--- src/rtl/bcd_pkg.sv ---
// Shared constants for the binary-to-BCD converter: FSM states and the
// double-dabble correction parameters.
package bcd_pkg;

    typedef enum logic [1:0] {
        ST_IDLE  = 2'd0,
        ST_LOAD  = 2'd1,
        ST_SHIFT = 2'd2,
        ST_FIN   = 2'd3
    } bcd_state_e;

    localparam logic [3:0] ADD3_THRESHOLD  = 4'd4;
    localparam logic [3:0] ADD3_CORRECTION = 4'd3;

endpackage

--- src/rtl/bcd_digit_cell.sv ---
// One BCD digit of the double-dabble chain: pre-shift add-3 correction,
// then shift left by one with the serial input entering the LSB.
module bcd_digit_cell
    import bcd_pkg::*;
(
    input  logic       clk,
    input  logic       rst,
    input  logic       clr,
    input  logic       shift_en,
    input  logic       in,
    output logic [3:0] digit,
    output logic       carry_out
);

    logic [3:0] digit_q;
    logic [3:0] digit_d;
    logic [3:0] corr;

    always_comb begin
        corr    = (digit_q > ADD3_THRESHOLD) ? digit_q + ADD3_CORRECTION : digit_q;
        digit_d = digit_q;
        if (clr) begin
            digit_d = '0;
        end else if (shift_en) begin
            digit_d = {corr[2:0], in};
        end
    end

    always_ff @(posedge clk or posedge rst) begin
        if (rst) begin
            digit_q <= '0;
        end else begin
            digit_q <= digit_d;
        end
    end

    assign digit     = digit_q;
    // Bit leaving this digit on the shift; feeds the next digit's LSB.
    assign carry_out = corr[3];

endmodule

--- src/rtl/bcd_convert_ctrl.sv ---
// Sequential binary-to-BCD converter: one bit per cycle through a chain of
// digit cells, saturating to all nines with ovf when the operand is too large.
module bcd_convert_ctrl
    import bcd_pkg::*;
#(
    parameter int WIDTH  = 10,
    parameter int DIGITS = 3
) (
    input  logic                  clk,
    input  logic                  rst,
    input  logic                  start,
    input  logic [WIDTH-1:0]      bin,
    output logic                  ready,
    output logic                  done,
    output logic [4*DIGITS-1:0]   bcd,
    output logic                  ovf
);

    localparam int CNT_W = $clog2(WIDTH + 1);

    bcd_state_e          state_q, state_d;
    logic [WIDTH-1:0]    shreg_q, shreg_d;
    logic [CNT_W-1:0]    cnt_q, cnt_d;
    logic                sticky_q, sticky_d;
    logic [4*DIGITS-1:0] bcd_q, bcd_d;
    logic                ovf_q, ovf_d;
    logic                done_q, done_d;

    logic [4*DIGITS-1:0] digits_w;
    logic [4*DIGITS-1:0] nines;
    logic [DIGITS-1:0]   carry;
    logic [DIGITS-1:0]   chain_in;
    logic                shift_en;
    logic                clr;

    assign shift_en = (state_q == ST_SHIFT);
    assign clr      = (state_q == ST_LOAD);

    for (genvar g = 0; g < DIGITS; g++) begin : g_digit
        if (g == 0) begin : g_first
            assign chain_in[g] = shreg_q[WIDTH-1];
        end else begin : g_rest
            assign chain_in[g] = carry[g-1];
        end

        bcd_digit_cell u_cell (
            .clk       (clk),
            .rst       (rst),
            .clr       (clr),
            .shift_en  (shift_en),
            .in        (chain_in[g]),
            .digit     (digits_w[4*g +: 4]),
            .carry_out (carry[g])
        );
    end

    always_comb begin
        nines = '0;
        for (int unsigned i = 0; i < DIGITS; i++) begin
            nines[4*i +: 4] = 4'd9;
        end
    end

    always_comb begin
        state_d  = state_q;
        shreg_d  = shreg_q;
        cnt_d    = cnt_q;
        sticky_d = sticky_q;
        bcd_d    = bcd_q;
        ovf_d    = ovf_q;
        done_d   = 1'b0;
        case (state_q)
            ST_IDLE: begin
                if (start) begin
                    shreg_d = bin;
                    state_d = ST_LOAD;
                end
            end
            ST_LOAD: begin
                cnt_d    = CNT_W'(WIDTH);
                sticky_d = 1'b0;
                state_d  = ST_SHIFT;
            end
            ST_SHIFT: begin
                shreg_d = shreg_q << 1;
                cnt_d   = cnt_q - CNT_W'(1);
                if (carry[DIGITS-1]) begin
                    sticky_d = 1'b1;
                end
                if (cnt_q == CNT_W'(1)) begin
                    state_d = ST_FIN;
                end
            end
            ST_FIN: begin
                bcd_d   = sticky_q ? nines : digits_w;
                ovf_d   = sticky_q;
                done_d  = 1'b1;
                state_d = ST_IDLE;
            end
            default: state_d = ST_IDLE;
        endcase
    end

    always_ff @(posedge clk or posedge rst) begin
        if (rst) begin
            state_q  <= ST_IDLE;
            shreg_q  <= '0;
            cnt_q    <= '0;
            sticky_q <= 1'b0;
            bcd_q    <= '0;
            ovf_q    <= 1'b0;
            done_q   <= 1'b0;
        end else begin
            state_q  <= state_d;
            shreg_q  <= shreg_d;
            cnt_q    <= cnt_d;
            sticky_q <= sticky_d;
            bcd_q    <= bcd_d;
            ovf_q    <= ovf_d;
            done_q   <= done_d;
        end
    end

    assign ready = (state_q == ST_IDLE);
    assign done  = done_q;
    assign bcd   = bcd_q;
    assign ovf   = ovf_q;

endmodule

--- config.mk ---
export PLATFORM = ihp-sg13g2
export DESIGN_NAME = bcd_convert_ctrl
export DESIGN_NICKNAME = d
export VERILOG_FILES = /design/src/rtl/bcd_pkg.sv /design/src/rtl/bcd_digit_cell.sv /design/src/rtl/bcd_convert_ctrl.sv
export SDC_FILE = /design/constraint.sdc
export NUM_CORES = 1
export LEC_CHECK = 0
export BUFFER_PORTS_ARGS = -buffer_cell sg13g2_buf_1
export CORE_MARGIN = 24
export CORE_UTILIZATION = 43
export DETAILED_ROUTE_END_ITERATION = 10
export HOLD_SLACK_MARGIN = 0.06
export PLACE_DENSITY = 0.66
export SLEW_MARGIN = 40
export SYNTH_ARGS = -nofsm -noshare
export SYNTH_HDL_FRONTEND = slang
export SYNTH_SLANG_ARGS = --single-unit
--- constraint.sdc ---
create_clock -name clk -period 1.4 [get_ports clk]
set_clock_uncertainty 0.1 [all_clocks]
set_input_delay 0.28 -clock clk [delete_from_list [all_inputs] [get_ports clk]]
set_output_delay 0.28 -clock clk [all_outputs]
set_load 0.02 [all_outputs]
==> results of run 1 <==
-- power by group through the flow --
stage	combinational, uW	clock [uW]	sequential [uW]
3_5_place_dp	1410	0	2710
4_1_cts	1420	549	2680
6_report	1400	527	2680
2_1_floorplan	1130	0	2730
3_3_place_gp	1390	0	2690
5_1_grt	1600	593	2740
-- metal layers --
| metal | routed length (um) | vias up | GRT usage | part of all wire |
|---|---|---|---|---|
| Metal1 | - | 966 | - | - |
| Metal2 | 3395 | 706 | 0.1055 | 0.53 |
| Metal3 | 2918 | 14 | 0.07456 | 0.46 |
| Metal4 | 61 | 0 | 0.0006461 | 0.0096 |
| Metal5 | 0 | - | 0 | 0 |
-- final cells by class --
type | instances | area share
clock buffers | 9 | 0.03015
clock inverters | 5 | 0.006281
inverters | 16 | 0.02052
multi-input cells | 165 | 0.3597
flip-flops and latches | 43 | 0.4862
repair buffers | 53 | 0.09715
-- layout by cell type, fill, tap and decap left out, drive strengths merged, types with 2 or more instances in the layout --
cell type / netlist / final
nand3: 7 / 7
xor2: 2 / 2
nor2b: 16 / 16
o21ai: 39 / 39
a22oi: 21 / 21
a21oi: 15 / 15
a21o: 4 / 4
nand2: 21 / 21
nor2: 12 / 12
nand2b: 8 / 8
or2: 2 / 2
nor3: 9 / 9
dfrbpq: 43 / 43
mux2: 3 / 3
inv: 16 / 21
buf: 14 / 62
-- worst max-delay path, cell delays in order (launching register included) --
cell	delay, ns
sg13g2_dfrbpq_1	0.21
sg13g2_buf_1	0.14
sg13g2_nor2_1	0.13
sg13g2_buf_1	0.16
-- cells by family after synthesis --
kind of cell           after synthesis
AO/OA/AOI/OAI                       80
AND/OR/NAND/NOR                     80
flip-flops                          43
buffers and inverters               30
multiplexers                         3
XOR/XNOR                             2
-- state kept, by name, indices dropped and copies added (netlist names) --
signal                count
shreg_q                  10
cnt_q                     4
state_q                   2
done                      1
ovf                       1
bcd                      12
g_digit.u_cell.digit     12
sticky_q                  1
-- worst paths after layout --
check                           start                         end  cells past startpoint
hold / removal                 bin[9]                  shreg_q[9]                      3
setup reg to reg           state_q[1]                  shreg_q[8]                      6
hold reg to reg                bcd[5]                      bcd[5]                      2
min in group asynchronous         rst  g_digit[0].u_cell.digit[3]                      2
setup / recovery           state_q[0]                       ready                      3
max in group asynchronous         rst                    cnt_q[0]                      3
-- metrics by stage --
| stage | total power, uW | std cells | util |
|---|---|---|---|
| 2_1_floorplan | 3856 | 238 | - |
| 3_3_place_gp | 4084 | 277 | 0.4770 |
| 3_5_place_dp | 4118 | 277 | 0.4770 |
| 4_1_cts | 4653 | 291 | 0.4950 |
| 5_1_grt | 4930 | 291 | 0.4950 |
| 6_report | 4602 | 291 | 0.4950 |
==> flow_metrics.tcl, run 1 <==
set metrics [dict create \
    postPlaceCellArea_mm2 0.004175 \
    slew-limit-headroom 0.9119 \
    well_tap_count 0 \
    worst_ir_drop_vdd_mv 5.665 \
    post-route-cell-area_mm2 0.004333 \
    synth-xor-area-share 0.007254 \
    drt_pre_antenna_iters 4 \
    synth_comb_area_leader "compound AO/OA/AOI/OAI gates" \
    power.share.sequential 0.581 \
    mapped_area_mm2 0.004003 \
    clk_root_buffer_cell "sg13g2_buf_4" \
    ff2ff_setup_slack_ns 0.25 \
    synthesis.instances 238 \
    hold_path_class "input port to flip-flop" \
    max_cap_violations 0 \
    timing.final.ws_setup_ns 0.1534 \
    final_hold_viol_count 0 \
    number_of_global_route_vias_before_repair 1759 \
    dp.final_hpwl_um 4824 \
    netlist.area_leader.share 0.5264 \
    tritoncts "built" \
    mappedNetlistNets 251 \
    yosys.cell_types.count 29 \
    final_period_minus_worst_setup_slack_ns 1.247 \
    fin_setup_tns_ns 0 \
    number_of_max_fanout_violations_in_the_final_report 0 \
    synth_compound_gate_area_share 0.1957 \
    cts.clk_slew.worst_paths_ns 0.04 \
    post-route-drc-count 0 \
    drtIter0Drc 115 \
    regArea_mm2 0.002107 \
    core_mm2 0.008753 \
    critical_path_end_type "output port" \
    cp.required_ns 1.02 \
    multi_input_area_mm2 0.001559 \
    grt_antenna_before_repair 0 \
    criticalPathCategory "flip-flop to output port" \
    muxShareOfSynthArea 0.01360 \
    fraction_of_final_layout_cells_with_drive_strength_greater_than_1 0.06873 \
    setup_viol_count_final 0 \
    power.clock.fraction 0.115 \
    die_area_mm2 0.02087 \
    ys_seq_area_frac 0.5264 \
    power.share.switching 0.3021 \
    h-tree-depth 3 \
    fmax_mhz 802.2 \
    flip_flop_and_latch_count_after_synthesis 43 \
    clock_latency_ns 0.23 \
    finalWirelength_um 6375 \
    grt_setup_unrepaired "no" \
    syn_to_final_growth_pct 8.250 \
    cts-buffers-inserted 9 \
    ys.flop_type "sg13g2_dfrbpq_1" \
    cell_internal_pwr_uw 3212 \
    vias_per_cell 5.794 \
    number_of_buffers_inserted_by_port_buffering 27 \
    worstSetupStartpointType "flip-flop" \
    post_drt_wl_per_cell_um 21.91 \
    max_slew.worst_pin.slew_ns 0.2209 \
    gp_congestion 0.4870 \
    post-synth-top-area-cell "sg13g2_dfrbpq_1" \
    fillers 524 \
    grt_use_total 0.04434 \
    cts_hold_buf 0 \
    report.final.slew_viol_count 0 \
    yosysMostFrequentCell "sg13g2_dfrbpq_1" \
    worstPathMaxFanout 6 \
    globalRouteOverflowTotal 0 \
    placement_rows 24 \
    fin_hold_ws_ns 0.1675 \
    netlist_top_cells_area "sg13g2_dfrbpq_1 (53%), sg13g2_o21ai_1 (8.8%), sg13g2_a22oi_1 (5.7%)" \
    vias 1686 \
    power_leakage_uw 0.2921 \
    syn_avg_cell_area_um2 16.82 \
    synth-warning-count 1 \
    crit_arrival_ns 0.87 \
    power_density_over_the_cells_mw_per_mm2 1062 \
    combPwrFrac 0.304 \
    largest_net_degree_at_the_start_of_global_routing 9 \
    die_y_extent_um 144.5 \
    cts_post_setup_buffers_inserted 0 \
    num_io_pins 28 \
    post_cts_resized 0 \
    synthSimpleGateAreaFrac 0.1727 \
    antennaDiodeCount 0 \
    cts.sink_count 43 \
    global_route_wire_length_before_repair_um 10680 \
    initial_core_util 0.4573 \
    cts_max_path_buffers 2 \
    synth_commonest_cells "sg13g2_dfrbpq_1 (43), sg13g2_o21ai_1 (39), sg13g2_a22oi_1 (21), sg13g2_nand2_1 (20)" \
    die-width_um 144.5 \
    power.switching_uw 1390 \
    run_status "complete, no violations" \
    ant_nets 0 \
    final.period_utilization 0.8904 \
    finish.net_count 301 \
    preCtsSetupSlack_ns 0.2423 \
]
No activity file was read; power rests on OpenSTA's default activity.
==> inputs of run 2 (changes only) <==
--- a/config.mk
+++ b/config.mk
@@ -7,10 +7,10 @@
 export LEC_CHECK = 0
 export BUFFER_PORTS_ARGS = -buffer_cell sg13g2_buf_1
 export CORE_MARGIN = 24
-export CORE_UTILIZATION = 43
+export CORE_UTILIZATION = 45
 export DETAILED_ROUTE_END_ITERATION = 10
 export HOLD_SLACK_MARGIN = 0.06
-export PLACE_DENSITY = 0.66
+export PLACE_DENSITY = 0.69
 export SLEW_MARGIN = 40
 export SYNTH_ARGS = -nofsm -noshare
 export SYNTH_HDL_FRONTEND = slang
==> flow_metrics.tcl, run 2 (synthesis gave the netlist of run 1 again) <==
set metrics [dict create \
    run_status "complete, no violations" \
    fin_setup_tns_ns 0 \
    cp_cell_sequence "buf_1, nor2_1, buf_1" \
    globalRouteOverflowTotal 0 \
    worstPathMaxFanout 7 \
    post_drt_wl_per_cell_um 22.11 \
    tritoncts "built" \
    setup_viol_count_final 0 \
    critical_path_end_type "output port" \
    hold-path-cell-count 3 \
    preCtsSetupSlack_ns 0.3191 \
    slew-limit-headroom 0.9054 \
    gp_congestion 0.4735 \
    routed-wl-metal4_um 58 \
    ant_nets 0 \
    cts-buffers-inserted 9 \
    most-common-layout-cells "sg13g2_buf_1 (49), sg13g2_dfrbpq_1 (43), sg13g2_o21ai_1 (39)" \
    number_of_global_route_vias_before_repair 1823 \
    design_power_total_uw 4630 \
    power.switching_uw 1417 \
    cts_max_path_buffers 2 \
    num_io_pins 28 \
    die-width_um 142.3 \
    power.share.sequential 0.581 \
    post-route-drc-count 0 \
    report.final.slew_viol_count 0 \
    timing.final.ws_setup_ns 0.1139 \
    max_slew.worst_pin.slew_ns 0.2373 \
    initial_core_util 0.4690 \
    cp.required_ns 1.02 \
    worst_setup_path_startpoint "state_q[0]" \
    crit_arrival_ns 0.91 \
    path_depth_of_the_worst_reg2reg_path 6 \
    number_of_max_fanout_violations_in_the_final_report 0 \
    critical-path-slowest-cell "sg13g2_dfrbpq_1" \
    max_cap_violations 0 \
    die_y_extent_um 142.3 \
    power_leakage_uw 0.2762 \
    post_cts_resized 0 \
    grt_use_total 0.04665 \
    cts_post_setup_buffers_inserted 0 \
    antennaDiodeCount 0 \
    vias 1810 \
    worstHoldStart "bin[9]" \
    criticalPathCategory "flip-flop to output port" \
    placement_rows 24 \
    cell_internal_pwr_uw 3213 \
    dr_wl_metal3_um 2992 \
    vias_per_cell 6.199 \
    ff2ff_setup_slack_ns 0.28 \
    final_hold_viol_count 0 \
    crit_path_frequent_cell "sg13g2_buf_1" \
    finalWirelength_um 6455 \
    power.share.switching 0.3060 \
    syn_to_final_growth_pct 8.250 \
    number_of_buffers_inserted_by_port_buffering 27 \
    drtIter0Drc 126 \
    max_stage_delay_ns 0.24 \
    well_tap_count 0 \
    die_area_mm2 0.02025 \
    clock_latency_ns 0.23 \
    worst-path-buf-inv 2 \
    length_of_routed_wiring_on_metal2_um 3404 \
    h-tree-depth 3 \
    final_period_minus_worst_setup_slack_ns 1.286 \
    mostFrequentLayoutCell "sg13g2_buf_1" \
    regToRegStartpoint "state_q[1]" \
    final_core_utilization 0.5077 \
    largest_net_degree_at_the_start_of_global_routing 9 \
    fmax_mhz 777.5 \
    cts.clk_slew.worst_paths_ns 0.05 \
    r2r_endpoint "shreg_q[5]" \
    timing.critical_path.max_delay_family "buffers and inverters" \
    hold_end "shreg_q[9]" \
    combPwrFrac 0.304 \
    worst_ir_drop_vdd_mv 6.210 \
    cts.sink_count 43 \
    core_mm2 0.008535 \
    final.period_utilization 0.9186 \
    drt_pre_antenna_iters 4 \
    dp.final_hpwl_um 4723 \
    fraction_of_final_layout_cells_with_drive_strength_greater_than_1 0.06507 \
    grt_antenna_before_repair 0 \
    clk_root_buffer_cell "sg13g2_buf_4" \
    power_density_over_the_cells_mw_per_mm2 1069 \
    global_route_wire_length_before_repair_um 10710 \
    fin_hold_ws_ns 0.1632 \
    cts_hold_buf 0 \
    grt_setup_unrepaired "no" \
    worstSetupStartpointType "flip-flop" \
    power.clock.fraction 0.115 \
    hold_path_class "input port to flip-flop" \
    finish.net_count 302 \
]
==> run 2: cell types whose count changed in the layout (fill, tap and decap cells not counted) <==
cell,delta
sg13g2_buf_1,+2
sg13g2_buf_4,-1
==> run 2: power groups by stage <==
stage | clock network, uW | registers (uW) | logic [uW]
floorplan | 0 | 2730 | 1130
global placement | 0 | 2710 | 1390
detailed placement | 0 | 2710 | 1410
CTS | 548 | 2690 | 1420
global route | 599 | 2750 | 1590
finish | 531 | 2690 | 1410
==> run 2: routing by layer <==
metal | track usage | part of all wire
Metal2 | 0.1134 | 0.53
Metal3 | 0.07720 | 0.46
Metal4 | 0 | 0.0090
Metal5 | 0 | 0
==> run 2: how the worst max path moves through the flow <==
| stage | slack [ns] | end | cells past startpoint |
|---|---|---|---|
| 6_report | 0.11 | ready | 3 |
| 5_1_grt | 0.03 | ready | 3 |
| 4_1_cts | 0.10 | ready | 3 |
| 3_5_place_dp | 0.32 | shreg_q[3] | 6 |
| 3_3_place_gp | 0.31 | shreg_q[3] | 6 |
| 2_1_floorplan | 0.06 | bcd[0] | 1 |
==> run 2: stage by stage <==
stage,std cells,instance area (um2)
4_1_cts,292,4333
3_3_place_gp,278,4175
6_report,292,4333
5_1_grt,292,4333
2_1_floorplan,238,4003
3_5_place_dp,278,4175
==> run 2: cell type report <==
cell class | instances | area (um2)
Multi-Input combinational cell | 165 | 1559
Fill cell | 522 | 4202
Inverter | 16 | 88.91
Timing Repair Buffer | 54 | 420.9
Clock buffer | 9 | 130.6
Sequential cell | 43 | 2107
Clock inverter | 5 | 27.22
==> run 2: worst min-delay path, delay by kind of cell <==
family / cells / cell delay, ns
buffers and inverters: 1 / 0.06
AO/OA/AOI/OAI: 2 / 0.13
==> inputs of run 3 (changes only) <==
--- a/config.mk
+++ b/config.mk
@@ -11,6 +11,7 @@
 export DETAILED_ROUTE_END_ITERATION = 10
 export HOLD_SLACK_MARGIN = 0.06
 export PLACE_DENSITY = 0.69
+export REMOVE_ABC_BUFFERS = 1
 export SLEW_MARGIN = 40
 export SYNTH_ARGS = -nofsm -noshare
 export SYNTH_HDL_FRONTEND = slang
==> flow_metrics.tcl, run 3 (synthesis gave the netlist of run 1 again) <==
set metrics [dict create \
    grt_use_total 0.04433 \
    criticalPathCategory "flip-flop to output port" \
    slew-limit-headroom 0.9064 \
    global_route_wire_length_before_repair_um 10090 \
    grt_antenna_before_repair 0 \
    fin_setup_tns_ns 0 \
    hold-path-cell-count 3 \
    antennaDiodeCount 0 \
    number_of_buffers_inserted_by_port_buffering 27 \
    cts-buffers-inserted 9 \
    die_area_mm2 0.02025 \
    well_tap_count 0 \
    number_of_max_fanout_violations_in_the_final_report 0 \
    syn_to_final_growth_pct 9.655 \
    regToRegStartpoint "state_q[1]" \
    most-common-layout-cells "sg13g2_buf_1 (49), sg13g2_dfrbpq_1 (43), sg13g2_o21ai_1 (39)" \
    worstPathMaxFanout 7 \
    crit_path_frequent_cell "sg13g2_buf_1" \
    clock_latency_ns 0.23 \
    max_slew.worst_pin.slew_ns 0.2346 \
    power.switching_uw 1367 \
    postPlaceCellArea_mm2 0.004231 \
    post-route-cell-area_mm2 0.004389 \
    setup_viol_count_final 0 \
    place_inst 281 \
    fraction_of_final_layout_cells_with_drive_strength_greater_than_1 0.07458 \
    gp_congestion 0.4832 \
    hold_path_class "input port to flip-flop" \
    h-tree-depth 3 \
    worstSetupStartpointType "flip-flop" \
    max_stage_delay_ns 0.24 \
    cts_max_path_buffers 2 \
    die-width_um 142.3 \
    post_cts_resized 0 \
    die_y_extent_um 142.3 \
    critical-path-slowest-cell "sg13g2_dfrbpq_1" \
    largest_net_degree_at_the_start_of_global_routing 9 \
    num_io_pins 28 \
    cts.clk_slew.worst_paths_ns 0.04 \
    post-route-drc-count 0 \
    finalNonFillerCells 295 \
    endpoint "ready" \
    cts_post_setup_buffers_inserted 0 \
    power.share.switching 0.2979 \
    initial_core_util 0.4690 \
    r2r_endpoint "shreg_q[9]" \
    vias_per_cell 5.793 \
    run_status "complete, no violations" \
    cts_hold_buf 0 \
    power.clock.fraction 0.112 \
    power_density_over_the_cells_mw_per_mm2 1046 \
    report.final.slew_viol_count 0 \
    cp_cell_sequence "buf_1, nor2_1, buf_1" \
    globalRouteOverflowTotal 0 \
    dp.final_hpwl_um 4630 \
    ant_nets 0 \
    final_hold_viol_count 0 \
    finalWirelength_um 6026 \
    drt_pre_antenna_iters 4 \
    post_drt_wl_per_cell_um 20.43 \
    crit_arrival_ns 0.88 \
    fmax_mhz 796.0 \
    number_of_global_route_vias_before_repair 1757 \
    mostFrequentLayoutCell "sg13g2_buf_1" \
    final.period_utilization 0.8974 \
    final_core_utilization 0.5142 \
    cts.sink_count 43 \
    worst_setup_path_startpoint "state_q[0]" \
    combPwrFrac 0.304 \
    cell_internal_pwr_uw 3221 \
    cp.required_ns 1.02 \
    clk_root_buffer_cell "sg13g2_buf_4" \
    max_cap_violations 0 \
    final_period_minus_worst_setup_slack_ns 1.256 \
    placement_rows 24 \
    vias 1709 \
    power_leakage_uw 0.2774 \
    finish.net_count 305 \
    path_depth_of_the_worst_reg2reg_path 6 \
    power.share.sequential 0.584 \
    drtIter0Drc 95 \
    ff2ff_setup_slack_ns 0.26 \
    core_mm2 0.008535 \
    critical_path_end_type "output port" \
    tritoncts "built" \
    grt_setup_unrepaired "no" \
    worst_ir_drop_vdd_mv 7.906 \
]
## run 3: changes by cell type in the layout (fill, tap and decap cells not counted)
cell          previous run  this run
sg13g2_buf_2             3         4
sg13g2_buf_8             1         3
## run 3: power by group through the flow
stage | clock network [uW] | registers, uW | logic (uW)
finish | 515 | 2680 | 1390
global route | 584 | 2750 | 1580
CTS | 530 | 2690 | 1410
detailed placement | 0 | 2700 | 1400
global placement | 0 | 2700 | 1380
floorplan | 0 | 2820 | 805
## run 3: per-stage QoR
stage | hold WS, ns | setup slack, ns | power [uW]
final | 0.1829 | 0.1437 | 4589
after global routing | 0.1757 | 0.07445 | 4913
after CTS | 0.1763 | 0.1229 | 4623
after detailed placement | 0.1751 | 0.2572 | 4108
after global placement | 0.1702 | 0.2885 | 4083
after floorplan | 0.1636 | 0.01384 | 3627
## run 3: worst min-delay path by stage
stage	start	end	slack, ns
finish	bin[9]	shreg_q[9]	0.18
global route	bin[9]	shreg_q[9]	0.18
CTS	bin[9]	shreg_q[9]	0.18
detailed placement	bcd[9]	bcd[9]	0.18
global placement	bcd[10]	bcd[10]	0.17
floorplan	shreg_q[1]	shreg_q[1]	0.16
## run 3: layout make-up
| cell class | instances | area, um2 |
|---|---|---|
| fillers | 494 | 4146 |
| flip-flops and latches | 43 | 2107 |
| multi-input cells | 165 | 1559 |
| repair buffers | 57 | 477.2 |
| clock buffers | 9 | 130.6 |
| inverters | 16 | 88.91 |
| clock inverters | 5 | 27.22 |
## run 3: layer usage
layer   GRT usage  routed length, um
Metal2     0.1091               3054
Metal3    0.07242               2862
Metal4          0                109
Metal5          0                  0
## run 3: worst max-delay path, delay by kind of cell (launching register included)
family,cells,cell delay (ns)
buffers and inverters,2,0.31
DFF,1,0.24
and+or+nand+nor,1,0.11
